File: src/rtl/scan_cfg_loader.sv
// scan_cfg_loader: serialises host config words onto the tile scan chain.
// Define SCAN_CFG_VERIFY_EN for a CRC-checked recirculating read-back pass.
module scan_cfg_loader #(
  parameter int CHAIN_LENGTH = 12,
  parameter int WORD_WIDTH   = 8
) (
  input  logic                  clk,
  input  logic                  rst,
  input  logic                  start,
  input  logic [WORD_WIDTH-1:0] cfg_data,
  input  logic                  cfg_valid,
  output logic                  cfg_ready,
  output logic                  fab_scan_in,
  output logic                  fab_scan_en,
  input  logic                  fab_scan_out,
  output logic                  busy,
  output logic                  done,
  output logic                  error
);

  localparam int CW = $clog2(CHAIN_LENGTH + 1);
  localparam int BW = $clog2(WORD_WIDTH + 1);

`ifdef SCAN_CFG_VERIFY_EN
  typedef enum logic [2:0] {
    IDLE, LOAD, SHIFT, VERIFY, DONE
  } state_t;
`else
  typedef enum logic [1:0] {
    IDLE, LOAD, SHIFT, DONE
  } state_t;
`endif

  state_t                state;
  logic [CW-1:0]         sent;
  logic [BW-1:0]         left;
  logic [WORD_WIDTH-1:0] word;
  logic                  scan_in_q;

  logic [CW-1:0]         remain;
  logic [BW-1:0]         k;
  logic [CW-1:0]         sent_inc;
  logic [WORD_WIDTH-1:0] word_nxt;
  logic                  last_bit;

  assign remain   = CW'(CHAIN_LENGTH) - sent;
  assign k        = (int'(remain) >= WORD_WIDTH) ?
                    BW'(WORD_WIDTH) : BW'(remain);
  assign sent_inc = sent + CW'(1);
  assign word_nxt = word >> 1;
  assign last_bit = (left == BW'(1));

`ifdef SCAN_CFG_VERIFY_EN
  logic [15:0]   crc_tx;
  logic [15:0]   crc_rx;
  logic [15:0]   crc_rx_nxt;
  logic [CW-1:0] vcnt;
  logic          error_q;

  function automatic logic [15:0] crc_step(
    input logic [15:0] c,
    input logic        b
  );
    crc_step = {c[14:0], 1'b0} ^
               ((c[15] ^ b) ? 16'h1021 : 16'h0000);
  endfunction

  assign crc_rx_nxt = crc_step(crc_rx, fab_scan_out);
  // read-back recirculates the chain so its contents survive
  assign fab_scan_in = (state == VERIFY) ?
                       fab_scan_out : scan_in_q;
  assign error = error_q;
`else
  wire unused_scan_out = fab_scan_out;
  assign fab_scan_in = scan_in_q;
  assign error = 1'b0;
`endif

  always_ff @(posedge clk) begin
    if (rst) begin
      state       <= IDLE;
      sent        <= '0;
      left        <= '0;
      word        <= '0;
      scan_in_q   <= 1'b0;
      cfg_ready   <= 1'b0;
      fab_scan_en <= 1'b0;
      busy        <= 1'b0;
      done        <= 1'b0;
`ifdef SCAN_CFG_VERIFY_EN
      crc_tx      <= 16'hFFFF;
      crc_rx      <= 16'hFFFF;
      vcnt        <= '0;
      error_q     <= 1'b0;
`endif
    end else begin
      unique case (state)
        IDLE, DONE: begin
          if (start) begin
            state     <= LOAD;
            sent      <= '0;
            cfg_ready <= 1'b1;
            busy      <= 1'b1;
            done      <= 1'b0;
`ifdef SCAN_CFG_VERIFY_EN
            crc_tx    <= 16'hFFFF;
            crc_rx    <= 16'hFFFF;
            error_q   <= 1'b0;
`endif
          end
        end
        LOAD: begin
          if (cfg_valid && cfg_ready) begin
            word        <= cfg_data;
            left        <= k;
            scan_in_q   <= cfg_data[0];
            fab_scan_en <= 1'b1;
            cfg_ready   <= 1'b0;
            state       <= SHIFT;
          end
        end
        SHIFT: begin
          sent      <= sent_inc;
          left      <= left - BW'(1);
          word      <= word_nxt;
          scan_in_q <= word_nxt[0];
`ifdef SCAN_CFG_VERIFY_EN
          crc_tx    <= crc_step(crc_tx, scan_in_q);
`endif
          if (last_bit) begin
            scan_in_q <= 1'b0;
            if (sent_inc == CW'(CHAIN_LENGTH)) begin
`ifdef SCAN_CFG_VERIFY_EN
              state       <= VERIFY;
              vcnt        <= '0;
`else
              state       <= DONE;
              fab_scan_en <= 1'b0;
              busy        <= 1'b0;
              done        <= 1'b1;
`endif
            end else begin
              state       <= LOAD;
              fab_scan_en <= 1'b0;
              cfg_ready   <= 1'b1;
            end
          end
        end
`ifdef SCAN_CFG_VERIFY_EN
        VERIFY: begin
          crc_rx <= crc_rx_nxt;
          vcnt   <= vcnt + CW'(1);
          if (vcnt == CW'(CHAIN_LENGTH - 1)) begin
            state       <= DONE;
            fab_scan_en <= 1'b0;
            busy        <= 1'b0;
            done        <= 1'b1;
            error_q     <= (crc_rx_nxt != crc_tx);
          end
        end
`endif
        default: state <= IDLE;
      endcase
    end
  end

endmodule

File: config.mk
export PLATFORM = asap7
export DESIGN_NAME = scan_cfg_loader
export DESIGN_NICKNAME = d
export VERILOG_FILES = /design/src/rtl/scan_cfg_loader.sv
export SDC_FILE = /design/constraint.sdc
export NUM_CORES = 1
export LEC_CHECK = 0
export BUFFER_PORTS_ARGS = -buffer_cell BUFx4_ASAP7_75t_R
export CORE_MARGIN = 3
export CORE_UTILIZATION = 57
export CORNER = BC
export DETAILED_ROUTE_END_ITERATION = 7
export MAX_ROUTING_LAYER = M5
export PLACE_DENSITY = 0.9
export SYNTH_ARGS = -nofsm -noshare
export SYNTH_HDL_FRONTEND = slang
export SYNTH_SLANG_ARGS = --single-unit
File: constraint.sdc
# times in ps, capacitances in fF
create_clock -name clk -period 200 [get_ports clk]
set_input_delay 20 -clock clk [delete_from_list [all_inputs] [get_ports clk]]
set_output_delay 20 -clock clk [all_outputs]
set_load 2 [all_outputs]
Word level (Yosys, flattened, before mapping):

Cells that the tools add are included.

* word-level logic and storage cells: 64
* memories: 0
* memory bits (writable): 0
* latch bits: 0
* bits in read-only memories: 0
* output and inout bits: 6
* input bits: 13
* flip-flop bits (word level): 23

* order comparisons: 1
* div/mod/pow operators: 0
* add/sub/neg operators: 3
* shift-type cells: 0
* reduce and logical (&&, ||, !) cells: 11
* $mul: 0
* bitwise gates (word level): 0
* equal/unequal tests: 10
* muxes and demuxes: 30

Operator list (count)
* one-hot mux 4 bit (2 select lines): 2
* one-hot mux 8 bit (2 select lines): 1
* two-way mux 1 bit: 13
* two-way mux 4 bit: 3
* inequality test 2 bit, second input constant: 5
* two-way mux 2 bit: 4
* two-way mux 8 bit: 1
* one-hot mux 1 bit (2 select lines): 4
* AND reduction 4 bit: 2
* one-hot mux 2 bit (3 select lines): 1
* AND reduction 3 bit: 2
* adder 4 x 1 -> 4 bit, second input constant: 1
* == test 2 bit, second input constant: 2
* == test 4 x 1 -> 1 bit, second input constant: 1
* == test 4 bit, second input constant: 1
* >= comparator 4 bit, second input constant: 1
* AND reduction 2 bit: 2
* nonzero test 2 bit: 2
* subtractor 4 x 1 -> 4 bit, second input constant: 1
* subtractor 4 bit, first input constant: 1
* one-hot mux 1 bit (3 select lines): 1
* == test 2 x 1 -> 1 bit, second input constant: 1
* zero test 2 bit: 1
* OR reduction 2 bit: 1
* logical AND 1 bit: 1

Longest topological paths before layout:

Gate-level depths: netlist (run 1).

* depth in word-level cells: 5
* depth in mapped cells: 8

Least setup slack after synthesis (run 1):

No wires, ideal clock.

* path type: register to register
* start point: reg state[1]
* end point: reg left[1]
* arrival: 158.6 ps
* required time: 189.9 ps
* path slack: 31.3 ps
* clock period less this slack: 168.7 ps
* buffers on the path: 1
* stages on the path, launching flop included: 6
* cells stage by stage: DFFHQNx1 BUFx6f INVx2 OR4x2 AO33x2 OA211x2

* word-level cells in the longest chain between the ends: 3
* elaborated cells on any way between the ends: 6
* classes of those cells: eq/ne (3); mux (1); reduce/logical (2)

RTL lines
* start: declaration: RTL line 34 `state_t state;`
* start signal: assignment: RTL line 81 `state <= IDLE;`
* start signal: assignment: RTL line 100 `state <= LOAD;`
* start signal: assignment: RTL line 119 `state <= SHIFT;`
* == test 2 x 1 -> 1 bit / == test 2 bit (equally long branches): RTL line 97 `unique case (state)`
* inequality test 2 bit (no source line) / nonzero test 2 bit (equally long branches)
* AND reduction 2 bit (no source line)
* end signal: assignment: RTL line 115 `left <= k;`
* end signal: assignment: RTL line 124 `left <= left - BW'(1);`
* end: declaration: RTL line 36 `logic [BW-1:0] left;`

Several ways; a longest one is shown, not always the timed one.
A chain may end at the register's enable or synchronous reset.

Final worst setup path (run 1):

* start point: reg state[0]
* end point: reg word[2]

* word-level cells in the longest chain between the ends: 3
* elaborated cells on any way between the ends: 6
* classes of those cells: eq/ne (3); mux (1); reduce/logical (2)

RTL lines
* == test 2 x 1 -> 1 bit / == test 2 bit (equally long branches): RTL line 97
* inequality test 2 bit (no source line) / nonzero test 2 bit (equally long branches)
* AND reduction 2 bit (no source line)
* end signal: assignment: RTL line 114 `word <= cfg_data;`
* end signal: assignment: RTL line 125 `word <= word_nxt;`
* end: declaration: RTL line 37 `logic [WORD_WIDTH-1:0] word;`

Several ways; a longest one is shown, not always the timed one.

==> results of run 1 <==
[per-layer routing]
layer	track usage [%]	part of all wire, %	up-vias
M7	-	0	-
M6	-	0	0
M5	2.08	8.9	0
M4	1.60	11	13
M3	4.81	41	82
M2	6.73	38	713
M1	-	-	535
[synth_stat cells]
cell / count / share of area, %
OA211x2_ASAP7_75t_R: 8 / 5.0
NAND2x1_ASAP7_75t_R: 12 / 5.6
INVx2_ASAP7_75t_R: 2 / 0.63
XOR2x2_ASAP7_75t_R: 2 / 1.7
BUFx6f_ASAP7_75t_R: 3 / 2.4
AND2x2_ASAP7_75t_R: 1 / 0.47
AOI21x1_ASAP7_75t_R: 7 / 4.4
AOI22x1_ASAP7_75t_R: 1 / 0.78
INVx1_ASAP7_75t_R: 13 / 3.1
BUFx12f_ASAP7_75t_R: 1 / 1.4
AOI211x1_ASAP7_75t_R: 6 / 5.6
XNOR2x2_ASAP7_75t_R: 2 / 1.7
BUFx2_ASAP7_75t_R: 6 / 2.4
DFFHQNx1_ASAP7_75t_R: 22 / 35
AO21x1_ASAP7_75t_R: 9 / 4.2
AO32x1_ASAP7_75t_R: 1 / 0.63
INVx5_ASAP7_75t_R: 1 / 0.55
OA33x2_ASAP7_75t_R: 2 / 1.6
AO221x1_ASAP7_75t_R: 1 / 0.78
AND4x1_ASAP7_75t_R: 4 / 2.2
TIELOx1_ASAP7_75t_R: 1 / 0.24
AND3x1_ASAP7_75t_R: 7 / 3.3
AO33x2_ASAP7_75t_R: 1 / 0.78
OA21x2_ASAP7_75t_R: 9 / 4.9
OAI21x1_ASAP7_75t_R: 1 / 0.63
OR4x2_ASAP7_75t_R: 1 / 0.63
NOR3x1_ASAP7_75t_R: 1 / 0.86
OR3x1_ASAP7_75t_R: 8 / 3.8
MAJx2_ASAP7_75t_R: 1 / 0.71
NOR2x1_ASAP7_75t_R: 6 / 2.8
OR2x2_ASAP7_75t_R: 2 / 0.94
AO22x1_ASAP7_75t_R: 1 / 0.71
[state kept, by name, indices dropped and copies added, names as in the netlist]
| signal | cells |
|---|---|
| busy | 1 |
| cfg_ready | 1 |
| done | 1 |
| fab_scan_en | 1 |
| fab_scan_in | 1 |
| left | 4 |
| sent | 4 |
| state | 2 |
| word | 7 |
[worst paths after layout]
path / start / to / slack (ps) / cells past startpoint
max reg2reg: state[0] / word[2] / 4 / 6
max: state[0] / word[2] / 4 / 6
min reg2reg: word[5] / word[4] / 42 / 1
min: cfg_data[7] / word[7] / 4 / 3
[report_power, final]
part | internal, mW | leakage, nW | switching [mW]
registers | 0.193 | 3.59 | 0.0172
clock network | 0.0325 | 0.217 | 0.0518
logic | 0.0670 | 9.15 | 0.0664
total | 0.293 | 13.0 | 0.135
[worst register-to-register path, stage by stage (launching register included)]
cell	delay [ps]
DFFHQNx1_ASAP7_75t_R	63
INVx5_ASAP7_75t_R	16
AND4x1_ASAP7_75t_R	36
BUFx6f_ASAP7_75t_R	22
NAND2x1_ASAP7_75t_R	9
OA211x2_ASAP7_75t_R	26
AOI211x1_ASAP7_75t_R	12
[cells by family after synthesis]
kind of cell,synth area share (%)
AND/OR/NAND/NOR,20.6
buffers and inverters,10.4
adder cells (fa/ha/maj),0.706
XOR/XNOR,3.45
flip-flops,34.5
other,0.235
AO/OA/AOI/OAI,30.1
[cell type report]
type / instances / area [sq um] / area share, %
clock buffers: 4 / 0.335 / 1.58
multi-input cells: 94 / 10.2 / 48.2
tie cells: 1 / 0.0437 / 0.207
well taps: 40 / 1.17 / 5.51
flip-flops and latches: 22 / 6.42 / 30.3
inverters: 16 / 0.787 / 3.72
repair buffers: 22 / 2.22 / 10.5
[through the flow]
step                area [sq um]  setup slack (ps)  instances
finish                      21.2              4.29        199
global route                21.2             0.255        199
CTS                         21.2              7.25        199
detailed placement          20.8              14.6        195
global placement            20.8              16.4        195
floorplan                   18.6              31.3        143
==> results.md, run 1 <==
- The maximum frequency from static timing analysis is between 5 and 6 GHz.
- For the finished layout, the period the worst path requires is just under 200 ps.
- The last weighted congestion value of the routability-driven placer is about 0.50.
- The flow ran to the end, and the final reports show no timing, DRC or antenna violations.
- The number of buffers added on ports is 16.
- The via count of the first global-routing pass came to between 1000 and 1500.
- The clock passes through at most 2 buffers.
- The static leakage is 13.0 nW.
- The cell area after synthesis is between 15 and 20 sq um.
- The kind of capture point of the worst setup path is a flop.
- The number of hold buffers added after cts is 0.
- For this run, design rule violations remaining after detail routing come to 0.
- The die area is about 140 sq um.
- The master cell of the clock root buffer is BUFx2_ASAP7_75t_R.
- The type of the tightest min-delay check is in2reg.
- Cells with a size suffix above 1 make up a little over a third of the layout.
- For this run, the number of Yosys warnings is 1.
- Counting the buffers created by CTS gives 3.
- The clock latency of the later-clocked register in the worst-skew pair is around 36 ps.
- The netlist uses 32 different library cells.
- The maximum fanout along the worst path is 12.
- Broken down by cell family, the worst path's largest delay share belongs to flip-flops.
- The routed layout has 1343 vias.
- For this design the top-level I/O count stands at 19.
- On the final layout, the worst hold slack is between 4 and 5 ps.
- The maximum number of pins on one net before global-route repair is 19.
- The number of hold violations in the final report was 0.
- The antenna diode count is 0.
- The most common cell after layout, fill and taps aside is DFFHQNx1_ASAP7_75t_R.
- In the detailed route, the total length drawn on M3 is roughly 140 um.
- The die boundary height is between 10 and 15 um.
- The post-cts sizing count is 0.
- The worst-case IR drop observed on VDD is between 0.01 and 0.015 V.
- The half-perimeter wire length after detailed placement is ~270 um.
- For the pin with the worst max-slew slack, the measured transition is 59.2 ps.
- Dividing the detail-routed wire length by the instance count gives 1.74 um.
- For the worst setup path, the data arrival time is about 220 ps.
- Using the TritonRoute via totals, the vias-per-cell ratio works out to 6.75.
- Across every metal layer, demand over resource in global routing totals between 3 and 4%.
- The buffer count from post-CTS setup fixing is 0.
- The startpoint kind of the worst setup timing path is a flop.
- Dividing the final minimum period by the clock period gives between 90% and 100%.
- In this run the tightest slew margin relative to its limit is about four fifths.
- The number of fill cells is ~150.
- The library cells used most frequently in the layout, excluding fill and tap cells, are DFFHQNx1_ASAP7_75t_R, BUFx4_ASAP7_75t_R, INVx1_ASAP7_75t_R.
- The longest individual stage delay on the worst path is between 60 and 70 ps.
- The clock transition at the registers of the reported paths is between 20 and 30 ps.
- Walking the worst path, the cells encountered are INVx5 > AND4x1 > BUFx6f > NAND2x1 > OA211x2 > AOI211x1.
- TritonCTS built the clock tree.
- The count of nets after finishing is ~170.
- In this run the number of H-tree levels came out at 1.
- At the worst endpoint, the required time is ~220 ps.
- The overall overflow remaining after global route is 0.
- The average cell area after synthesis is 0.130 sq um.
- The effective utilization at floorplan is 60.7%.
- In the final timing run, aggregate negative setup slack is 0 ps.
- Compared with the post-synthesis result, the final layout area differs by 13.9%.
- The total power draw is between 0.4 and 0.5 mW.
- The initialized floorplan defines 20 standard-cell rows.
- The post-route M2 wirelength is 133 um.
- The cell with the biggest individual delay on the critical path is DFFHQNx1_ASAP7_75t_R.
- The total of flip-flops plus latches after synthesis is 22.
- The detail route stage leaves a number of antenna-violating nets equal to 0.
- The total clock sinks is 22.
- For this design the ratio of total power to cell area is around 20000 nW/um^2.
- Setup repair after global routing left no endpoint under its margin.
- The number of nets in the synthesized netlist is 156.
- The share of the yosys chip area belonging to registers is 34.5%.
- The chip width is between 10 and 15 um.
- The max-capacitance violation count is 0.
- The final design utilization is between 60 and 70%.
- The first global-routing pass estimated 558 um of wire.
- The number of buffers and inverters on the critical path is 2.
- The core area is approximately 31 sq um.
- The final number of max-transition violations is 0.
- After the first detailed-routing iteration, the DRC count stood at 21.
- On the final layout, the worst clock skew is ~3.6 ps.
- The routed design uses 38 um of M4 wire.
- Setup violations remaining at the end of the flow were counted as 0.
- The kind of critical path is reg2reg.
- Counting every instance in the synthesized netlist gives 143.
- The first TritonRoute pass finished after 3 iterations.
- Wires add up to 347 um.
Power figures use the tool's default switching activity.
==> run 2, diff against run 1 <==
--- a/config.mk
+++ b/config.mk
@@ -6,12 +6,14 @@
 export NUM_CORES = 1
 export LEC_CHECK = 0
 export BUFFER_PORTS_ARGS = -buffer_cell BUFx4_ASAP7_75t_R
+export CELL_PAD_IN_SITES_DETAIL_PLACEMENT = 2
+export CELL_PAD_IN_SITES_GLOBAL_PLACEMENT = 2
 export CORE_MARGIN = 3
-export CORE_UTILIZATION = 57
+export CORE_UTILIZATION = 25
 export CORNER = BC
 export DETAILED_ROUTE_END_ITERATION = 7
 export MAX_ROUTING_LAYER = M5
-export PLACE_DENSITY = 0.9
+export PLACE_DENSITY = 0.68
 export SYNTH_ARGS = -nofsm -noshare
 export SYNTH_HDL_FRONTEND = slang
 export SYNTH_SLANG_ARGS = --single-unit
==> results.md, run 2 (synthesis gave the netlist of run 1 again) <==
- The run finished with clean final reports.
- The post-cts sizing count is 0.
- The startpoint of the worst-slack reg-to-reg timing path is state[0].
- The ratio of final minimum period to clock period is 90.8%.
- The chip width is 14.6 um.
- The max-capacitance violation count is 0.
- The count of nets after finishing is around 170.
- Clock latency on the worst-skew pair, taken at its later pin, is about 36 ps.
- Per report_power, the sequential group accounts for 50.1% of the total.
- The first routing iteration left 26 violations.
- The routed design has approximately 440 um of wire.
- The static leakage is 12.9 nW.
- Measured in cells, the most critical reg-to-reg path has a length of 5.
- The maximum number of pins on one net before global-route repair is 19.
- In the layout the commonest cells are DFFHQNx1_ASAP7_75t_R, BUFx4_ASAP7_75t_R, INVx1_ASAP7_75t_R.
- The die boundary height is 14.6 um.
- The worst hold path begins at cfg_data[7].
- The internal power of the cells totals between 0.2 and 0.3 mW.
- The maximum frequency from static timing analysis is around 5.5 GHz.
- The clock drives 22 sinks.
- The data required time of the critical path is roughly 230 ps.
- In this run, the clock network consumes about 17% of the power.
- Clock skew on the completed layout was measured at 3.50 ps.
- After detailed routing, the average wire length per cell comes to approximately 2.0 um.
- The initial utilization of the core area, before any placement, comes to approximately a quarter.
- In this run, CTS created clock tree buffers numbering 3.
- After legalization and detailed placement, the total HPWL measured between 300 and 400 um.
- Net switching is ~33% of the power.
- The library cell used most frequently in the layout, excluding fill and tap cells, is DFFHQNx1_ASAP7_75t_R.
- The kind of capture point of the worst setup path is a flop.
- Across the VDD grid, the largest voltage drop is about 0.0028 V.
- TritonCTS built the clock tree.
- The total DRC errors in the routed layout is 0.
- The H-tree depth is 1.
- Pin placement for this block handled 19 I/O pins.
- The number of hold violations in the final report is 0.
- The floorplan has 31 rows.
- The number of setup violations in the final report is 0.
- The headroom to the max-slew limit is 78.3%.
- Setup repair after global routing left no endpoint under its margin.
- In this run the clock root is driven by a BUFx2_ASAP7_75t_R.
- Adding up every negative setup slack in the final design gives 0 ps.
- The final critical-path required period is 182 ps.
- Along the worst hold path, the cell count comes to 3.
- The final number of max-transition violations is 0.
- The region available for standard cell placement spans a little over 70 sq um.
- The endpoint of the worst register-to-register path is sent[3].
- The buffer count from post-CTS setup fixing is 0.
- The number of buffers added on ports is 16.
- For this design the total switching power over the nets is about 0.14 mW.
- In the final layout, the registers with the most flip-flops are word: 7 flops, left: 4 flops, sent: 4 flops.
- The via count of the first global-routing pass was about 1300.
- The die covers ~210 sq um.
- The finished layout cell area is roughly 22 sq um.
- In this run the power density over the cells is 19200 nW/um^2.
- The capture endpoint of the worst hold path is word[7].
- The worst setup path is launched from a flop.
- The worst setup path startpoint is state[0].
- The number of vias after detailed routing is roughly 1300.
- Relative to the synthesized area, the layout overhead comes to 16.7%.
- The count of antenna-violating nets left after detailed routing is 0.
- In the global route stage, overall resource usage came out at 3.40%.
- The per-cell via count in the routed design is ~6.
- Of the total power, combinational logic draws 32.6%.
- For this design, the CTS-stage hold fixing added 0 buffers.
- The clock transition at the registers of the reported paths is about 29 ps.
- The first-pass GRT wire length is between 700 and 800 um.
- The type of the tightest min-delay check is in2reg.
- Counting along the longest clock path gives a buffer depth of 2.
- The number of flip-flops in the largest register is 7.
- The worst-margin pin slew is 69.4 ps.
- Of all nets on the critical path, the largest fanout is 6.
- The arrival time at the worst endpoint is between 200 and 250 ps.
- Routability-driven placement finished with a final weighted congestion of 0.536.
- The overall overflow remaining after global route is 0.
- The kind of critical path is reg2reg.
- The fraction of final layout cells with drive strength greater than 1 is between 30% and 40%.
- The first-pass detailed-route iteration total is 2.
- The register-to-register path setup slack is about 18 ps.
- 0 antenna diodes ended up in the layout.
- After detailed placement, the total cell area comes to approximately 21 sq um.
- The register with the most flip-flops in the final layout is word.
-- run 2: cell count changes in the layout (fill, tap and decap cells not counted) --
cell / change
BUFx4f_ASAP7_75t_R: -1
-- run 2: critical path: stages, from the launching register on --
cell and delay [ps]:
DFFHQNx1_ASAP7_75t_R 60, BUFx3_ASAP7_75t_R 24, MAJx2_ASAP7_75t_R 28, AND3x1_ASAP7_75t_R 21, XNOR2x2_ASAP7_75t_R 26, NOR3x1_ASAP7_75t_R 9
-- run 2: final cells by class --
| cell class | count | area [sq um] |
|---|---|---|
| Inverter | 16 | 0.787 |
| Tie cell | 1 | 0.0437 |
| Fill cell | 384 | 50.2 |
| Sequential cell | 22 | 6.42 |
| Multi-Input combinational cell | 94 | 10.2 |
| Clock buffer | 3 | 0.219 |
| Timing Repair Buffer | 22 | 2.22 |
| Tap cell | 62 | 1.81 |
-- run 2: worst max-delay path by stage --
stage,slack [ps],endpoint
after floorplan,31,left[1]
after global placement,24,left[1]
after detailed placement,22,left[1]
after CTS,20,sent[3]
after global routing,15,sent[3]
final,18,sent[3]
-- run 2: stage by stage --
step	setup WS, ps	std cells	hold slack [ps]	power, mW	utilization (%)
2_1_floorplan	31.3	143	24.8	0.327	-
3_3_place_gp	23.7	217	39.7	0.350	29.9
3_5_place_dp	22.4	217	39.8	0.353	29.9
4_1_cts	20.1	220	2.74	0.421	30.2
5_1_grt	14.6	220	1.69	0.433	30.2
6_report	18.4	220	3.64	0.417	30.2
-- run 2: routing by layer --
metal	vias up	routed length [um]	global-route usage, %
M1	534	-	-
M2	724	183	5.50
M3	33	220	5.31
M4	14	19	0.922
M5	0	16	0.937
M6	0	0	-
M7	-	0	-
-- run 2: power groups by stage --
stage / combinational (mW) / sequential (mW) / clock, mW
floorplan: 0.116 / 0.211 / 0
global placement: 0.135 / 0.215 / 0
detailed placement: 0.137 / 0.216 / 0
CTS: 0.138 / 0.209 / 0.0744
global route: 0.144 / 0.210 / 0.0782
finish: 0.136 / 0.209 / 0.0720
==> run 3, diff against run 2 <==
--- a/config.mk
+++ b/config.mk
@@ -8,6 +8,7 @@
 export BUFFER_PORTS_ARGS = -buffer_cell BUFx4_ASAP7_75t_R
 export CELL_PAD_IN_SITES_DETAIL_PLACEMENT = 2
 export CELL_PAD_IN_SITES_GLOBAL_PLACEMENT = 2
+export CORE_ASPECT_RATIO = 1.2
 export CORE_MARGIN = 3
 export CORE_UTILIZATION = 25
 export CORNER = BC
==> results.md, run 3 (synthesis gave the netlist of run 1 again) <==
- The flow ran to the end, and the final reports show no timing, DRC or antenna violations.
- The total clock sinks is 22.
- The final number of max-transition violations is 0.
- The max-capacitance violation count is 0.
- The clock reaches the later pin of the worst-skew pair after about 36 ps.
- The master cell of the clock root buffer is BUFx2_ASAP7_75t_R.
- For the pin with the worst max-slew slack, the measured transition is between 60 and 70 ps.
- The placement row count is 34.
- Summed over all nets, the half-perimeter wirelength after detailed placement is between 300 and 400 um.
- The final design utilization is 30.6%.
- The chip width is between 10 and 15 um.
- The boundary pin count is 19.
- The largest vdd supply drop is around 0.0029 V.
- Counting I/O delays and the setup requirement, the final critical path takes ~190 ps.
- The area growth from synthesis to layout is 18.3%.
- The arrival time at the worst endpoint is between 200 and 250 ps.
- The post-route clock skew is between 3 and 4 ps.
- The number of flip-flops in the largest register is 7.
- The detailed router's first-iteration violation count is 16.
- Timing analysis after detailed placement gives a worst setup slack of ~13 ps.
- Setup violations remaining at the end of the flow were counted as 0.
- Setup repair after global routing left no endpoint under its margin.
- The total DRC errors in the routed layout is 0.
- The H-tree depth is 1.
- The clock passes through at most 2 buffers.
- The total power draw is between 0.4 and 0.5 mW.
- The core area is 71.9 sq um.
- The count of antenna-violating nets left after detailed routing is 0.
- In the post-route analysis, the smallest setup slack over all paths is between 9 and 10 ps.
- The maximum fanout along the worst path is 12.
- In the final layout, the registers with the most flip-flops are word: 7 flops, left: 4 flops, sent: 4 flops.
- The total routing resource utilization after global routing is roughly 3.3%.
- The number of cells after detailed placement is about 220.
- The worst hold path belongs to the class in2reg.
- After detailed routing, the average wire length per cell comes to between 1.5 and 2 um.
- The antenna diode count is 0.
- The effective utilization at floorplan is ~26%.
- The last weighted congestion value of the routability-driven placer is between 0.5 and 0.6.
- The number of hold violations in the final report came to 0.
- The die covers between 200 and 250 sq um.
- Data on the critical path is required at its endpoint by 224 ps.
- After global routing, the most crowded layer is M3.
- STA classifies the critical path startpoint as a flop.
- The final layout contains ~170 nets.
- The kind of critical path is reg2reg.
- Using the TritonRoute via totals, the vias-per-cell ratio works out to 5.70.
- The via count of the first global-routing pass is approximately 1400.
- After clock tree synthesis, the clock-pin slew on the worst setup and hold paths is 30 ps.
- The summed negative setup slack over all endpoints is 0 ps.
- The post-route netlist has 37.1% of its cells at a drive strength greater than 1.
- Global routing used roughly 5.6% of the available M3 tracks.
- The total detailed-routing wirelength is 444 um.
- In the layout the commonest cells are DFFHQNx1_ASAP7_75t_R, BUFx4_ASAP7_75t_R, INVx1_ASAP7_75t_R.
- The number of hold buffers added after cts is 0.
- Once placement finished, the instance area stood at about 22 sq um.
- The CTS tree is done.
- The number of buffers added on ports is 16.
- The filler-free cell count of the finished design is between 200 and 250.
- In this run the post-CTS setup repair buffer count came out at 0.
- The total clock buffers created by CTS is 3.
- The maximum frequency from static timing analysis is about 5.3 GHz.
- The finished layout cell area is between 20 and 25 sq um.
- The die is approximately 15 um tall.
- The filler cells instantiated in the layout total 394.
- For this run, the detailed router's first-pass iteration total came to 2.
- Power spread over the standard cell area amounts to around 20000 nW/um^2.
- For this design the static power due to leakage is 13.0 nW.
- For this block, the via count after detailed routing is roughly 1300.
- The headroom to the max-slew limit is 81.0%.
- The register with the most flip-flops is word.
- The first global-routing pass estimated ~710 um of wire.
- The global routing M2 resource utilization is about 5%.
- Across all hold checks on the routed design, the worst slack comes to between 3 and 4 ps.
- Of the available clock period, the critical path in the final layout requires a little over nine tenths.
- The M4 layer usage reported by global route is 0.823%.
- STA classifies the critical path endpoint as a flop.
- Leaving out fill and tap cells, the most frequent cell in the layout is DFFHQNx1_ASAP7_75t_R.
- The overall overflow remaining after global route is 0.
- The maximum number of pins on one net before global-route repair is 19.
==> run 3: cell count changes in the layout (fill, tap and decap cells not counted) <==
cell	before	now
BUFx4f_ASAP7_75t_R	0	1
DFFHQNx1_ASAP7_75t_R	22	21
DFFHQNx2_ASAP7_75t_R	0	1
==> run 3: final timing paths <==
| check | startpoint | slack, ps | to | cells after the start |
|---|---|---|---|---|
| worst max-delay path | state[0] | 10 | word[5] | 6 |
| worst min-delay path | cfg_data[7] | 3 | word[7] | 3 |
| worst max register to register | state[0] | 10 | word[5] | 6 |
| worst min register to register | word[5] | 39 | word[4] | 1 |
==> run 3: critical path, stage by stage (launching register included) <==
cell	delay, ps
DFFHQNx2_ASAP7_75t_R	61
INVx5_ASAP7_75t_R	13
AND4x1_ASAP7_75t_R	35
BUFx6f_ASAP7_75t_R	21
NAND2x1_ASAP7_75t_R	7
OA211x2_ASAP7_75t_R	26
AOI211x1_ASAP7_75t_R	10
==> run 3: final cells by class <==
type | instances | area, sq um | share of cell area (%)
clock buffers | 4 | 0.335 | 1.52
inverters | 16 | 0.787 | 3.58
multi-input cells | 94 | 10.2 | 46.4
flip-flops and latches | 22 | 6.43 | 29.2
well taps | 68 | 1.98 | 9.01
tie cells | 1 | 0.0437 | 0.199
repair buffers | 22 | 2.22 | 10.1
==> run 3: power breakdown <==
group	switching [mW]	internal [mW]
registers	0.0168	0.194
logic	0.0684	0.0669
clock network	0.0543	0.0325
==> run 3: per-layer routing <==
layer  up-vias  wire (um)  share of wire, %
M7           -          0                 0
M4          14         17               3.8
M5           0         14               3.2
M3          32        237                53
M6           0          0                 0
M2         712        174                39
M1         535          -                 -
==> run 3: repair_timing <==
| item | 4_1_cts | 5_1_grt |
|---|---|---|
| endpoints found under the setup margin | 0 | 1 |
| hold endpoints to repair | 0 | 0 |
| gates resized for setup | 0 | 1 |
